<file path="config.mk">
export PLATFORM = asap7
export DESIGN_NAME = memory_stage_pipe
export DESIGN_NICKNAME = d
export VERILOG_FILES = /design/src/rtl/memory_stage_pipe.sv
export SDC_FILE = /design/constraint.sdc
export NUM_CORES = 1
export LEC_CHECK = 0
export BUFFER_PORTS_ARGS = -buffer_cell BUFx2_ASAP7_75t_R
export CAP_MARGIN = 20
export CORE_MARGIN = 2.5
export CORE_UTILIZATION = 61
export CORNER = WC
export DETAILED_ROUTE_END_ITERATION = 7
export PLACE_DENSITY_LB_ADDON = 0.12
export SLEW_MARGIN = 0
export SYNTH_ARGS = -nofsm -noshare
export SYNTH_HDL_FRONTEND = slang
export SYNTH_HIERARCHICAL = 1
export SYNTH_MINIMUM_KEEP_SIZE = 0
export SYNTH_SLANG_ARGS = --single-unit
</file>
<file path="constraint.sdc">
# times in ps, capacitances in fF
create_clock -name clk -period 1610 [get_ports clk]
set_input_delay 322 -clock clk [delete_from_list [all_inputs] [get_ports clk]]
set_output_delay 322 -clock clk [all_outputs]
set_load 5 [all_outputs]
</file>
<file path="src/rtl/memory_stage_pipe.sv">
// memory_stage_pipe: EX->MEM stage with forwarding, ALU and
// valid/ready flow control through a two-entry skid buffer.
package memory_stage_pkg;
   typedef enum logic [3:0] {
      ALU_ADD,
      ALU_SUB,
      ALU_AND,
      ALU_OR,
      ALU_XOR,
      ALU_SLT,
      ALU_SLTU,
      ALU_SLL,
      ALU_SRL,
      ALU_SRA
   } alu_op_t;
endpackage

module alu
   import memory_stage_pkg::*;
#(
   parameter int DPW = 32
) (
   input  logic [DPW-1:0] a,
   input  logic [DPW-1:0] b,
   input  alu_op_t        op,
   output logic [DPW-1:0] y
);
   localparam int SW = $clog2(DPW);

   logic [SW-1:0] sh;
   assign sh = b[SW-1:0];

   // operation decode
   always_comb begin
      y = '0;
      unique case (op)
         ALU_ADD:  y = a + b;
         ALU_SUB:  y = a - b;
         ALU_AND:  y = a & b;
         ALU_OR:   y = a | b;
         ALU_XOR:  y = a ^ b;
         ALU_SLT:  y = {{(DPW-1){1'b0}}, $signed(a) < $signed(b)};
         ALU_SLTU: y = {{(DPW-1){1'b0}}, a < b};
         ALU_SLL:  y = a << sh;
         ALU_SRL:  y = a >> sh;
         ALU_SRA:  y = $signed(a) >>> sh;
         default:  y = '0;
      endcase
   end
endmodule

module memory_stage_pipe
   import memory_stage_pkg::*;
#(
   parameter int DPW = 32,
   parameter int RAW = 5
) (
   input  logic           clk,
   input  logic           rst,
   input  logic           valid_i,
   output logic           ready_o,
   input  logic           flush_i,
   input  logic           regwriteE,
   input  logic           resultsrcE,
   input  logic           memwriteE,
   input  alu_op_t        alu_ctrlE,
   input  logic           alusrcE,
   input  logic [DPW-1:0] Rd1E,
   input  logic [DPW-1:0] Rd2E,
   input  logic [DPW-1:0] immextE,
   input  logic [RAW-1:0] RdE,
   input  logic [1:0]     fwdAE,
   input  logic [1:0]     fwdBE,
   input  logic [DPW-1:0] resultW,
   output logic           valid_o,
   input  logic           ready_i,
   output logic           regwriteM,
   output logic           resultsrcM,
   output logic           memwriteM,
   output logic [DPW-1:0] aluresultM,
   output logic [DPW-1:0] Rd2M,
   output logic [RAW-1:0] RdM,
   output logic [DPW-1:0] srcB
);
   typedef struct packed {
      logic           regwrite;
      logic           resultsrc;
      logic           memwrite;
      logic [DPW-1:0] alures;
      logic [DPW-1:0] rd2;
      logic [RAW-1:0] rd;
   } beat_t;

   logic [DPW-1:0] srcA;
   logic [DPW-1:0] fwdB;
   logic [DPW-1:0] aluresultE;
   beat_t          beat;
   beat_t          or_q;
   beat_t          sr_q;
   logic           or_v;
   logic           sr_v;
   logic           acc;
   logic           xfer;
   logic           ld_or_new;
   logic           ld_or_skid;
   logic           ld_sr;

   // forwarding muxes; code 11 falls back to the register file
   always_comb begin
      srcA = Rd1E;
      fwdB = Rd2E;
      unique case (1'b1)
         (fwdAE == 2'b01): srcA = or_q.alures;
         (fwdAE == 2'b10): srcA = resultW;
         default:          srcA = Rd1E;
      endcase
      unique case (1'b1)
         (fwdBE == 2'b01): fwdB = or_q.alures;
         (fwdBE == 2'b10): fwdB = resultW;
         default:          fwdB = Rd2E;
      endcase
   end

   assign srcB = alusrcE ? immextE : fwdB;

   alu #(.DPW(DPW)) u_alu (
      .a  (srcA),
      .b  (srcB),
      .op (alu_ctrlE),
      .y  (aluresultE)
   );

   assign beat = '{
      regwrite:  regwriteE,
      resultsrc: resultsrcE,
      memwrite:  memwriteE,
      alures:    aluresultE,
      rd2:       fwdB,
      rd:        RdE
   };

   assign ready_o    = ~sr_v;
   assign acc        = valid_i & ready_o;
   assign xfer       = or_v & ready_i;
   assign ld_or_skid = ~flush_i & xfer & sr_v;
   assign ld_or_new  = ~flush_i & acc & (~or_v | xfer);
   assign ld_sr      = ~flush_i & acc & or_v & ~xfer;

   // occupancy of output and skid entries
   always_ff @(posedge clk or posedge rst) begin
      if (rst) begin
         or_v <= 1'b0;
         sr_v <= 1'b0;
      end else if (flush_i) begin
         or_v <= 1'b0;
         sr_v <= 1'b0;
      end else if (ld_or_skid) begin
         or_v <= 1'b1;
         sr_v <= 1'b0;
      end else if (ld_or_new) begin
         or_v <= 1'b1;
      end else if (ld_sr) begin
         sr_v <= 1'b1;
      end else if (xfer) begin
         or_v <= 1'b0;
      end
   end

   // output entry payload, loaded only on accept or skid move
   always_ff @(posedge clk or posedge rst) begin
      if (rst) begin
         or_q <= '0;
      end else if (ld_or_skid) begin
         or_q <= sr_q;
      end else if (ld_or_new) begin
         or_q <= beat;
      end
   end

   // skid entry payload, loaded only on overflow accept
   always_ff @(posedge clk or posedge rst) begin
      if (rst) begin
         sr_q <= '0;
      end else if (ld_sr) begin
         sr_q <= beat;
      end
   end

   assign valid_o    = or_v;
   assign regwriteM  = or_v & or_q.regwrite;
   assign memwriteM  = or_v & or_q.memwrite;
   assign resultsrcM = or_q.resultsrc;
   assign aluresultM = or_q.alures;
   assign Rd2M       = or_q.rd2;
   assign RdM        = or_q.rd;
endmodule

</file>
==> flow_metrics.env, run 1 <==
export IMPL_status="finished with violations"
export IMPL_violations="slew limit"
export IMPL_dp_hpwl_mm=7.58
export IMPL_diodes=0
export IMPL_p_total_uw=593
export IMPL_p_comb_share_pct=59.0
export IMPL_die_x_um=27.3
export IMPL_grt_pass1_vias=23300
export IMPL_p_clk_share_pct=17.5
export IMPL_cpPeakStageDelay_ps=103
export IMPL_cts_buffer_depth=2
export IMPL_cts_tree="done"
export IMPL_synth_flop_cell="DFFASRHQNx1"
export IMPL_sequentialPowerShare_pct=23.6
export IMPL_dieHeight_um=27.3
export IMPL_h_tree_depth=4
export IMPL_cts_sinks=146
export IMPL_grt_max_degree=119
export IMPL_synth_seq_cells=146
export IMPL_timing_final_crit_period_ps=1361
export IMPL_ys_types=50
export IMPL_crit_path_cell_trace="BUFx2, INVx3, AO211x2, OA31x2, AO21x2, BUFx6f, NAND2x1, OA211x2, OR4x1, AO21x1, AO21x1, OA211x2, OA21x2, OAI21x1, AO21x1, OA211x2, AO21x1"
export IMPL_portBuffers=255
export IMPL_ant_nets=0
export IMPL_area_delta_synth_final_pct=5.74
export IMPL_avgSynthCellArea_um2=0.114
export IMPL_startpoint_type="primary input"
export IMPL_dr_pass1_iters=4
export IMPL_powerDensity_nw_per_um2=1850
export IMPL_crit_start="fwdBE[0]"
export IMPL_wirelength_mm=9.86
export IMPL_reg2reg_from="aluresultM[0]"
export IMPL_fin_skew_ps=10.5
export IMPL_p_leak_uw=3.32
export IMPL_cap_violations=0
export IMPL_maxSlewViolCount=51
export IMPL_clock_root_buffer="BUFx8"
export IMPL_peakVddDrop_mv=0.988
export IMPL_grt_pass1_wl_mm=14.0
export IMPL_syn_instance_count=2654
export IMPL_initial_core_util_pct=62.4
export IMPL_drive_above_1_share_pct=47.4
export IMPL_hold_path_class="reg -> reg"
export IMPL_sw_frac_of_total_pct=41.9
export IMPL_cp_required_ps=1681
export IMPL_end_kind="register"
export IMPL_row_count=81
export IMPL_ys_async_sr_fraction_pct=100
export IMPL_p_int_uw=341
export IMPL_ys_warn_count=33
export IMPL_ys_seq_area_share_pct=18.2
export IMPL_critPathArrivalTime_ps=1431
export IMPL_grt_setup_unrepaired="no"
export IMPL_clk_pin_slew_ps=19
export IMPL_fin_crit_sh_pct=84.5
export IMPL_syn_area_um2=304
export IMPL_p_switching_uw=249
export IMPL_cts_hold_buffers=0
export IMPL_grt_usage_pct=15.0
export IMPL_timing_setup_tns_ps=0
export IMPL_drcViolationCount=0
export IMPL_timing_fmax_ghz=0.735
export IMPL_hold_viol_final=0
export IMPL_routabilityCongestion=0.666
export IMPL_tightest_slew_ps=357
export IMPL_ios=256
export IMPL_vias=27900
export IMPL_wl_per_cell_um=3.30
export IMPL_cts_made_buffers=17
export IMPL_clock_latency_ps=116
export IMPL_drtIter0Drc=925
export IMPL_via_per_inst=9.34
export IMPL_cts_setup_buffers=0
export IMPL_finalNetCount=2963
export IMPL_relSlewSlack_pct=-11.6
export IMPL_path_max_fanout=118
export IMPL_slowest_stage="BUFx6f"
export IMPL_core_um2=487
export IMPL_setup_viol=0
export IMPL_min_from="sr_q[36]"
export IMPL_crit_type="in -> reg"
export IMPL_overflow=0
export IMPL_path_common_cell="AO21x1"
export IMPL_die_area_um2=746
export IMPL_cts_resized=0
-- Yosys cell counts (2+ instances only) --
| library cell | instances | area share, % |
|---|---|---|
| OA21x2 | 290 | 9.7 |
| BUFx2 | 288 | 6.9 |
| AND2x2 | 275 | 7.9 |
| AO21x1 | 261 | 7.5 |
| INVx1 | 219 | 3.2 |
| NAND2x1 | 211 | 6.1 |
| OA211x2 | 173 | 6.6 |
| DFFASRHQNx1 | 146 | 18 |
| OR3x1 | 99 | 2.9 |
| AOI21x1 | 69 | 2.7 |
| MAJx2 | 57 | 2.5 |
| NOR2x1 | 56 | 1.6 |
| AND3x1 | 42 | 1.2 |
| XNOR2x2 | 40 | 2.1 |
| AO221x1 | 38 | 1.8 |
| OR2x2 | 38 | 1.1 |
| AO211x2 | 37 | 2.8 |
| OA31x2 | 36 | 2.6 |
| OAI21x1 | 35 | 1.3 |
| AND5x1 | 34 | 1.3 |
| AOI22x1 | 29 | 1.4 |
| XOR2x2 | 28 | 1.5 |
| OR4x1 | 26 | 0.87 |
| OR5x1 | 20 | 0.77 |
| AOI211x1 | 17 | 0.98 |
| OAI22x1 | 14 | 0.67 |
| OA22x2 | 13 | 0.62 |
| AND4x1 | 12 | 0.40 |
| AO32x1 | 8 | 0.31 |
| AOI221x1 | 5 | 0.34 |
| BUFx12f | 5 | 0.43 |
| NAND3x1 | 5 | 0.26 |
| BUFx6f | 3 | 0.14 |
| FAx1 | 3 | 0.20 |
| OA33x2 | 3 | 0.14 |
| AND2x4 | 2 | 0.096 |
| AO22x1 | 2 | 0.086 |
| AO31x2 | 2 | 0.15 |
| BUFx3 | 2 | 0.058 |
-- final timing paths --
check,endpoint,slack (ps),depth (start not counted)
worst max-delay path,aluresultM[21],249,17
worst min-delay path,sr_q[36],101,2
worst max register to register,aluresultM[21],539,16
worst min register to register,sr_q[36],101,2
max in group asynchronous,aluresultM[5],1007,4
min in group asynchronous,RdM[0],246,2
-- placed cells by master (no fill, tap or decap), drive strengths merged, types with 8 or more instances in the layout --
cell | synthesis | layout
AND2 | 277 | 277
AND3 | 42 | 42
AND4 | 12 | 12
AND5 | 34 | 34
AO21 | 261 | 261
AO211 | 37 | 37
AO221 | 39 | 39
AO32 | 8 | 8
AOI21 | 69 | 69
AOI211 | 17 | 17
AOI22 | 29 | 29
BUF | 299 | 310
DFFASRHQN | 146 | 146
INV | 221 | 231
MAJ | 57 | 57
NAND2 | 211 | 211
NOR2 | 56 | 56
OA21 | 290 | 290
OA211 | 173 | 173
OA22 | 13 | 13
OA31 | 36 | 36
OAI21 | 35 | 35
OAI22 | 14 | 14
OR2 | 39 | 39
OR3 | 99 | 99
OR4 | 26 | 26
OR5 | 20 | 20
TIEHI | 1 | 146
XNOR2 | 41 | 41
XOR2 | 28 | 28
-- critical path, delay by kind of cell --
kind | cells | cell delay, ps
AOI/OAI and AO/OA | 12 | 605
buffers and inverters | 3 | 270
and+or+nand+nor | 2 | 125
-- power by group through the flow --
stage / registers (uW) / clock network, uW / logic [uW]
after CTS: 139 / 103 / 345
after detailed placement: 141 / 0 / 343
after floorplan: 138 / 0 / 302
final: 140 / 104 / 350
after global routing: 141 / 106 / 360
after global placement: 140 / 0 / 341
-- cell families (layout without fill, tap and decap cells) --
kind of cell | after synthesis | in the layout | share of synthesized area (%)
AO/OA/AOI/OAI | 1036 | 1036 | 40.1
AND/OR/NAND/NOR | 822 | 822 | 24.6
buffers and inverters | 520 | 544 | 10.8
flip-flops | 146 | 146 | 18.2
XOR/XNOR | 69 | 69 | 3.65
adder cells (fa/ha/maj) | 60 | 60 | 2.66
other | 1 | 146 | 0.0144
-- state kept, by name, indices dropped and copies added, names as in the netlist --
signal / flops
Rd2M: 32
RdM: 5
aluresultM: 32
or_q: 2
resultsrcM: 1
sr_q: 72
sr_v: 1
valid_o: 1
-- through the flow --
| stage | area (um2) | instances | hold slack, ps | worst slack, ps | utilization, % |
|---|---|---|---|---|---|
| after floorplan | 310 | 2799 | 98.3 | 231 | - |
| after global placement | 314 | 2953 | 101 | 191 | 64.5 |
| after detailed placement | 314 | 2953 | 100 | 178 | 64.5 |
| after CTS | 321 | 2985 | 101 | 287 | 66.0 |
| after global routing | 321 | 2985 | 103 | 251 | 66.0 |
| final | 321 | 2985 | 101 | 249 | 66.0 |
-- area by class of cell --
type / instances / area (um2)
clock buffers: 19 / 5.55
clock inverters: 13 / 1.85
fillers: 2743 / 165
inverters: 221 / 9.87
multi-input cells: 1987 / 216
flip-flops and latches: 146 / 55.3
well taps: 162 / 4.72
tie cells: 146 / 6.39
repair buffers: 291 / 21.8
-- routing by layer --
layer / GRT usage (%) / share of wire (%) / vias up / wire length, um
M1: - / - / 9534 / -
M2: 32.6 / 31 / 15000 / 3050
M3: 29.9 / 47 / 2916 / 4610
M4: 5.05 / 16 / 416 / 1570
M5: 5.61 / 6.2 / 16 / 608
M6: 0 / 0.071 / 4 / 7
M7: 0.234 / 0.14 / - / 14
Note: power is estimated with default switching activity, not from simulation.
==> run 2: changes to the inputs <==
==> constraint.sdc (replaced) <==
# times in ps, capacitances in fF
create_clock -name clk -period 1360 [get_ports clk]
set_input_delay 272 -clock clk [delete_from_list [all_inputs] [get_ports clk]]
set_output_delay 272 -clock clk [all_outputs]
set_load 5 [all_outputs]
==> flow_metrics.env, run 2 (synthesized netlist as in run 1, its figures left out) <==
export IMPL_wl_m4_mm=1.56
export IMPL_tightest_slew_ps=299
export IMPL_crit_type="in -> reg"
export IMPL_end_kind="register"
export IMPL_dr_pass1_iters=6
export IMPL_setup_viol=0
export IMPL_grt_setup_unrepaired="no"
export IMPL_p_leak_uw=3.35
export IMPL_portBuffers=255
export IMPL_grt_max_degree=129
export IMPL_diodes=0
export IMPL_fin_crit_sh_pct=88.5
export IMPL_cts_made_buffers=17
export IMPL_dieHeight_um=27.3
export IMPL_timing_setup_tns_ps=0
export IMPL_fin_skew_ps=11.1
export IMPL_row_count=81
export IMPL_p_switching_uw=298
export IMPL_timing_fmax_ghz=0.831
export IMPL_drcViolationCount=0
export IMPL_final_cell_mix="BUFx2 (292), OA21x2 (290), AND2x2 (275), AO21x1 (256)"
export IMPL_wl_m2_mm=3.01
export IMPL_area_delta_synth_final_pct=6.56
export IMPL_peakVddDrop_mv=1.21
export IMPL_cp_required_ps=1454
export IMPL_drtIter0Drc=818
export IMPL_cts_buffer_depth=2
export IMPL_powerDensity_nw_per_um2=2180
export IMPL_h_tree_depth=4
export IMPL_placed_cells=2973
export IMPL_cap_violations=0
export IMPL_grt_usage_pct=14.9
export IMPL_p_int_uw=405
export IMPL_ant_nets=0
export IMPL_cts_sinks=146
export IMPL_clock_root_buffer="BUFx8"
export IMPL_clock_latency_ps=117
export IMPL_sw_frac_of_total_pct=42.2
export IMPL_timing_final_crit_period_ps=1204
export IMPL_hold_viol_final=0
export IMPL_relSlewSlack_pct=6.65
export IMPL_final_common_cell="BUFx2"
export IMPL_grt_pass1_vias=23500
export IMPL_overflow=0
export IMPL_drive_above_1_share_pct=47.8
export IMPL_cts_setup_buffers=0
export IMPL_cts_tree="done"
export IMPL_path_max_fanout=128
export IMPL_sequentialPowerShare_pct=23.4
export IMPL_core_um2=487
export IMPL_dp_hpwl_mm=7.59
export IMPL_clk_pin_slew_ps=22
export IMPL_fin_util_pct=66.5
export IMPL_die_area_um2=746
export IMPL_cts_resized=0
export IMPL_top_register="sr_q"
export IMPL_startpoint_type="primary input"
export IMPL_via_per_inst=9.16
export IMPL_maxSlewViolCount=0
export IMPL_final_area_um2=324
export IMPL_p_comb_share_pct=58.8
export IMPL_cts_hold_buffers=0
export IMPL_critPathArrivalTime_ps=1297
export IMPL_ios=256
export IMPL_place_area_um2=315
export IMPL_finalNetCount=2983
export IMPL_status="complete, no violations"
export IMPL_wl_per_cell_um=3.24
export IMPL_p_clk_share_pct=17.8
export IMPL_stdcell_count=3005
export IMPL_wirelength_mm=9.75
export IMPL_initial_core_util_pct=62.4
export IMPL_largest_reg_flops=72
export IMPL_routabilityCongestion=0.649
export IMPL_grt_pass1_wl_mm=13.9
export IMPL_die_x_um=27.3
export IMPL_hold_path_class="reg -> reg"
export IMPL_m3_length_mm=4.59
export IMPL_vias=27500
-- run 2: cell types whose count changed in the layout (fill, tap and decap cells not counted), sizes merged --
cell	delta
BUF	+18
CKINVDC	+3
INV	-1
-- run 2: layer usage --
| metal | global-route usage (%) | part of all wire [%] |
|---|---|---|
| M7 | 0 | 0.092 |
| M2 | 32.6 | 31 |
| M5 | 5.40 | 5.9 |
| M4 | 4.99 | 16 |
| M6 | 0 | 0 |
| M3 | 29.8 | 47 |
-- run 2: per-stage QoR --
stage          total power, uW  setup WS (ps)  hold slack, ps
3_3_place_gp               570           80.7             101
3_5_place_dp               573           71.2             101
2_1_floorplan              520           30.7            98.3
6_report                   706            156             101
5_1_grt                    723            141             104
4_1_cts                    699            177             102
-- run 2: worst paths after layout --
kind                                from        endpoint  slack (ps)  cells past startpoint
max                             fwdBE[0]  aluresultM[21]         156                     17
min                             sr_q[64]  aluresultM[27]         101                      2
max reg2reg                aluresultM[3]   aluresultM[0]         345                     19
min reg2reg                     sr_q[64]  aluresultM[27]         101                      2
max in group asynchronous            rst        sr_q[37]         929                      3
min in group asynchronous            rst         sr_q[0]         201                      2
-- run 2: final cells by class --
type / count / area (um2)
Timing Repair Buffer: 311 / 23.4
Inverter: 221 / 9.87
Tap cell: 162 / 4.72
Sequential cell: 146 / 55.3
Clock buffer: 17 / 5.31
Fill cell: 2751 / 163
Clock inverter: 15 / 2.92
Multi-Input combinational cell: 1987 / 216
Tie cell: 146 / 6.39
-- run 2: power groups by stage --
stage	combinational, uW	sequential, uW	clock (uW)
2_1_floorplan	357	163	0
5_1_grt	427	167	129
4_1_cts	409	165	125
3_5_place_dp	407	166	0
3_3_place_gp	404	166	0
6_report	415	165	126
-- run 2: worst max-delay path, cell delays in order --
cell	delay, ps
BUFx2	55
INVx3	61
BUFx6f	60
AO211x2	56
OA31x2	49
AO21x2	53
BUFx6f	111
AO221x1	82
OA21x2	40
AO21x1	48
AOI211x1	69
OA211x2	76
AOI21x1	30
XNOR2x2	59
AO21x1	40
OA211x2	52
AO21x1	37
==> run 3: changes to the inputs <==
--- a/config.mk
+++ b/config.mk
@@ -8,10 +8,11 @@
 export BUFFER_PORTS_ARGS = -buffer_cell BUFx2_ASAP7_75t_R
 export CAP_MARGIN = 20
 export CORE_MARGIN = 2.5
-export CORE_UTILIZATION = 61
+export CORE_UTILIZATION = 55
 export CORNER = WC
 export DETAILED_ROUTE_END_ITERATION = 7
 export PLACE_DENSITY_LB_ADDON = 0.12
+export RECOVER_POWER = 100
 export SLEW_MARGIN = 0
 export SYNTH_ARGS = -nofsm -noshare
 export SYNTH_HDL_FRONTEND = slang
==> constraint.sdc (replaced) <==
# times in ps, capacitances in fF
create_clock -name clk -period 1040 [get_ports clk]
set_input_delay 208 -clock clk [delete_from_list [all_inputs] [get_ports clk]]
set_output_delay 208 -clock clk [all_outputs]
set_load 5 [all_outputs]
==> flow_metrics.env, run 3 (synthesized netlist as in run 1, its figures left out) <==
export IMPL_status="finished with violations"
export IMPL_violations="slew limit"
export IMPL_fin_skew_ps=10.9
export IMPL_ant_nets=0
export IMPL_dieHeight_um=28.5
export IMPL_grt_max_degree=62
export IMPL_p_comb_share_pct=60.9
export IMPL_timing_setup_tns_ps=0
export IMPL_wl_m2_mm=3.23
export IMPL_startpoint_type="primary input"
export IMPL_sequentialPowerShare_pct=22.3
export IMPL_p_clk_share_pct=16.8
export IMPL_cts_buffer_depth=2
export IMPL_drive_above_1_share_pct=53.8
export IMPL_die_x_um=28.5
export IMPL_die_area_um2=812
export IMPL_dr_pass1_iters=4
export IMPL_p_leak_uw=3.79
export IMPL_cts_hold_buffers=0
export IMPL_hold_viol_final=0
export IMPL_clock_latency_ps=117
export IMPL_m3_length_mm=4.89
export IMPL_area_delta_synth_final_pct=16.0
export IMPL_p_switching_uw=402
export IMPL_wl_per_cell_um=3.03
export IMPL_top_register="sr_q"
export IMPL_clk_pin_slew_ps=20
export IMPL_grt_pass1_vias=25300
export IMPL_grt_setup_unrepaired="no"
export IMPL_row_count=86
export IMPL_cts_made_buffers=17
export IMPL_vias=29000
export IMPL_setup_viol=0
export IMPL_timing_final_ws_setup_ps=8.38
export IMPL_fin_crit_sh_pct=99.2
export IMPL_dp_hpwl_mm=8.26
export IMPL_fillers=3028
export IMPL_p_int_uw=568
export IMPL_path_max_fanout=31
export IMPL_tightest_slew_ps=645
export IMPL_hold_path_class="reg -> reg"
export IMPL_final_cell_mix="BUFx2 (603), OA21x2 (290), AND2x2 (273), AO21x1 (247), INVx1 (214)"
export IMPL_placed_cells=3343
export IMPL_diodes=0
export IMPL_routabilityCongestion=0.681
export IMPL_stdcell_count=3376
export IMPL_drtIter0Drc=861
export IMPL_powerDensity_nw_per_um2=2770
export IMPL_peakVddDrop_mv=1.46
export IMPL_initial_core_util_pct=55.8
export IMPL_wl_m4_mm=1.58
export IMPL_cts_tree="done"
export IMPL_final_common_cell="BUFx2"
export IMPL_largest_reg_flops=72
export IMPL_maxSlewViolCount=187
export IMPL_wirelength_mm=10.2
export IMPL_crit_type="in -> reg"
export IMPL_drcViolationCount=0
export IMPL_sw_frac_of_total_pct=41.3
export IMPL_ios=256
export IMPL_grt_usage_pct=14.6
export IMPL_via_per_inst=8.58
export IMPL_cp_required_ps=1111
export IMPL_core_um2=544
export IMPL_final_area_um2=352
export IMPL_clock_root_buffer="BUFx8"
export IMPL_p_total_uw=975
export IMPL_pre_cts_ws_ps=-109
export IMPL_end_kind="register"
export IMPL_overflow=0
export IMPL_cap_violations=0
export IMPL_timing_final_crit_period_ps=1032
export IMPL_critPathArrivalTime_ps=1103
export IMPL_relSlewSlack_pct=-102
export IMPL_timing_fmax_ghz=0.969
export IMPL_portBuffers=255
export IMPL_h_tree_depth=4
export IMPL_place_area_um2=344
export IMPL_cts_sinks=146
export IMPL_finalNetCount=3344
export IMPL_grt_pass1_wl_mm=14.8
[run 3: changes by cell type in the layout (fill, tap and decap cells not counted), moves of 2 or more]
cell	previous run	this run
BUFx2	292	603
BUFx3	6	37
BUFx6f	4	25
AO21x1	256	247
AO21x2	5	14
BUFx5	8	5
INVx1	211	214
AND2x2	275	273
AND2x4	2	4
INVx2	7	5
INVx8	1	3
[run 3: worst paths after layout]
check                         startpoint            end  slack (ps)  cells after the start
hold reg to reg                 sr_q[10]       sr_q[10]         102                      2
max in group asynchronous            rst       sr_q[62]         340                      3
setup / recovery                fwdBE[0]       sr_q[62]           8                     19
setup reg to reg           aluresultM[3]  aluresultM[0]          75                     19
min in group asynchronous            rst        Rd2M[6]         265                      2
hold / removal                  sr_q[10]       sr_q[10]         102                      2
[run 3: worst max-delay path, stage by stage]
cell	delay, ps
BUFx2	41
BUFx3	57
AND2x2	37
AO211x2	32
OA31x2	48
AO21x2	39
BUFx2	44
BUFx6f	57
BUFx2	69
NAND2x1	32
OA211x2	63
OR3x1	44
OA211x2	56
AO211x2	37
OA211x2	62
AND2x2	35
OA211x2	56
AOI21x1	30
OA21x2	39
[run 3: area by class of cell]
type                    instances  area, um2  share of cell area, %
inverters                     221       9.83                   2.79
well taps                     172       5.02                   1.42
multi-input cells            1987        216                   61.3
clock buffers                  17       5.31                   1.51
flip-flops and latches        146       55.3                   15.7
repair buffers                672       51.6                   14.7
tie cells                     146       6.39                   1.81
clock inverters                15       2.76                  0.783
[run 3: what timing repair did]
action,CTS,global route
setup endpoints to repair,2,4
setup buffers,0,1
hold endpoints to repair,0,0
gates resized for setup,1,6
pin swaps,0,3
[run 3: power groups by stage]
stage | combinational, uW | clock [uW] | sequential (uW)
after CTS | 587 | 164 | 216
final | 593 | 164 | 217
after floorplan | 469 | 0 | 213
after global placement | 580 | 0 | 217
after detailed placement | 584 | 0 | 218
after global routing | 613 | 169 | 219
[run 3: per-stage QoR]
stage | hold slack [ps] | utilization, %
floorplan | 98.3 | -
global placement | 101 | 63.3
detailed placement | 101 | 63.3
CTS | 102 | 64.7
global route | 104 | 64.7
finish | 102 | 64.7
[run 3: routing by layer]
metal,share of wire [%],vias to the layer above,global-route usage [%]
M6,0.14,2,0.00759
M3,48,2640,29.5
M2,32,15700,32.5
M7,0.049,-,0.0694
M1,-,10300,-
M4,15,347,4.22
M5,5.1,14,4.34
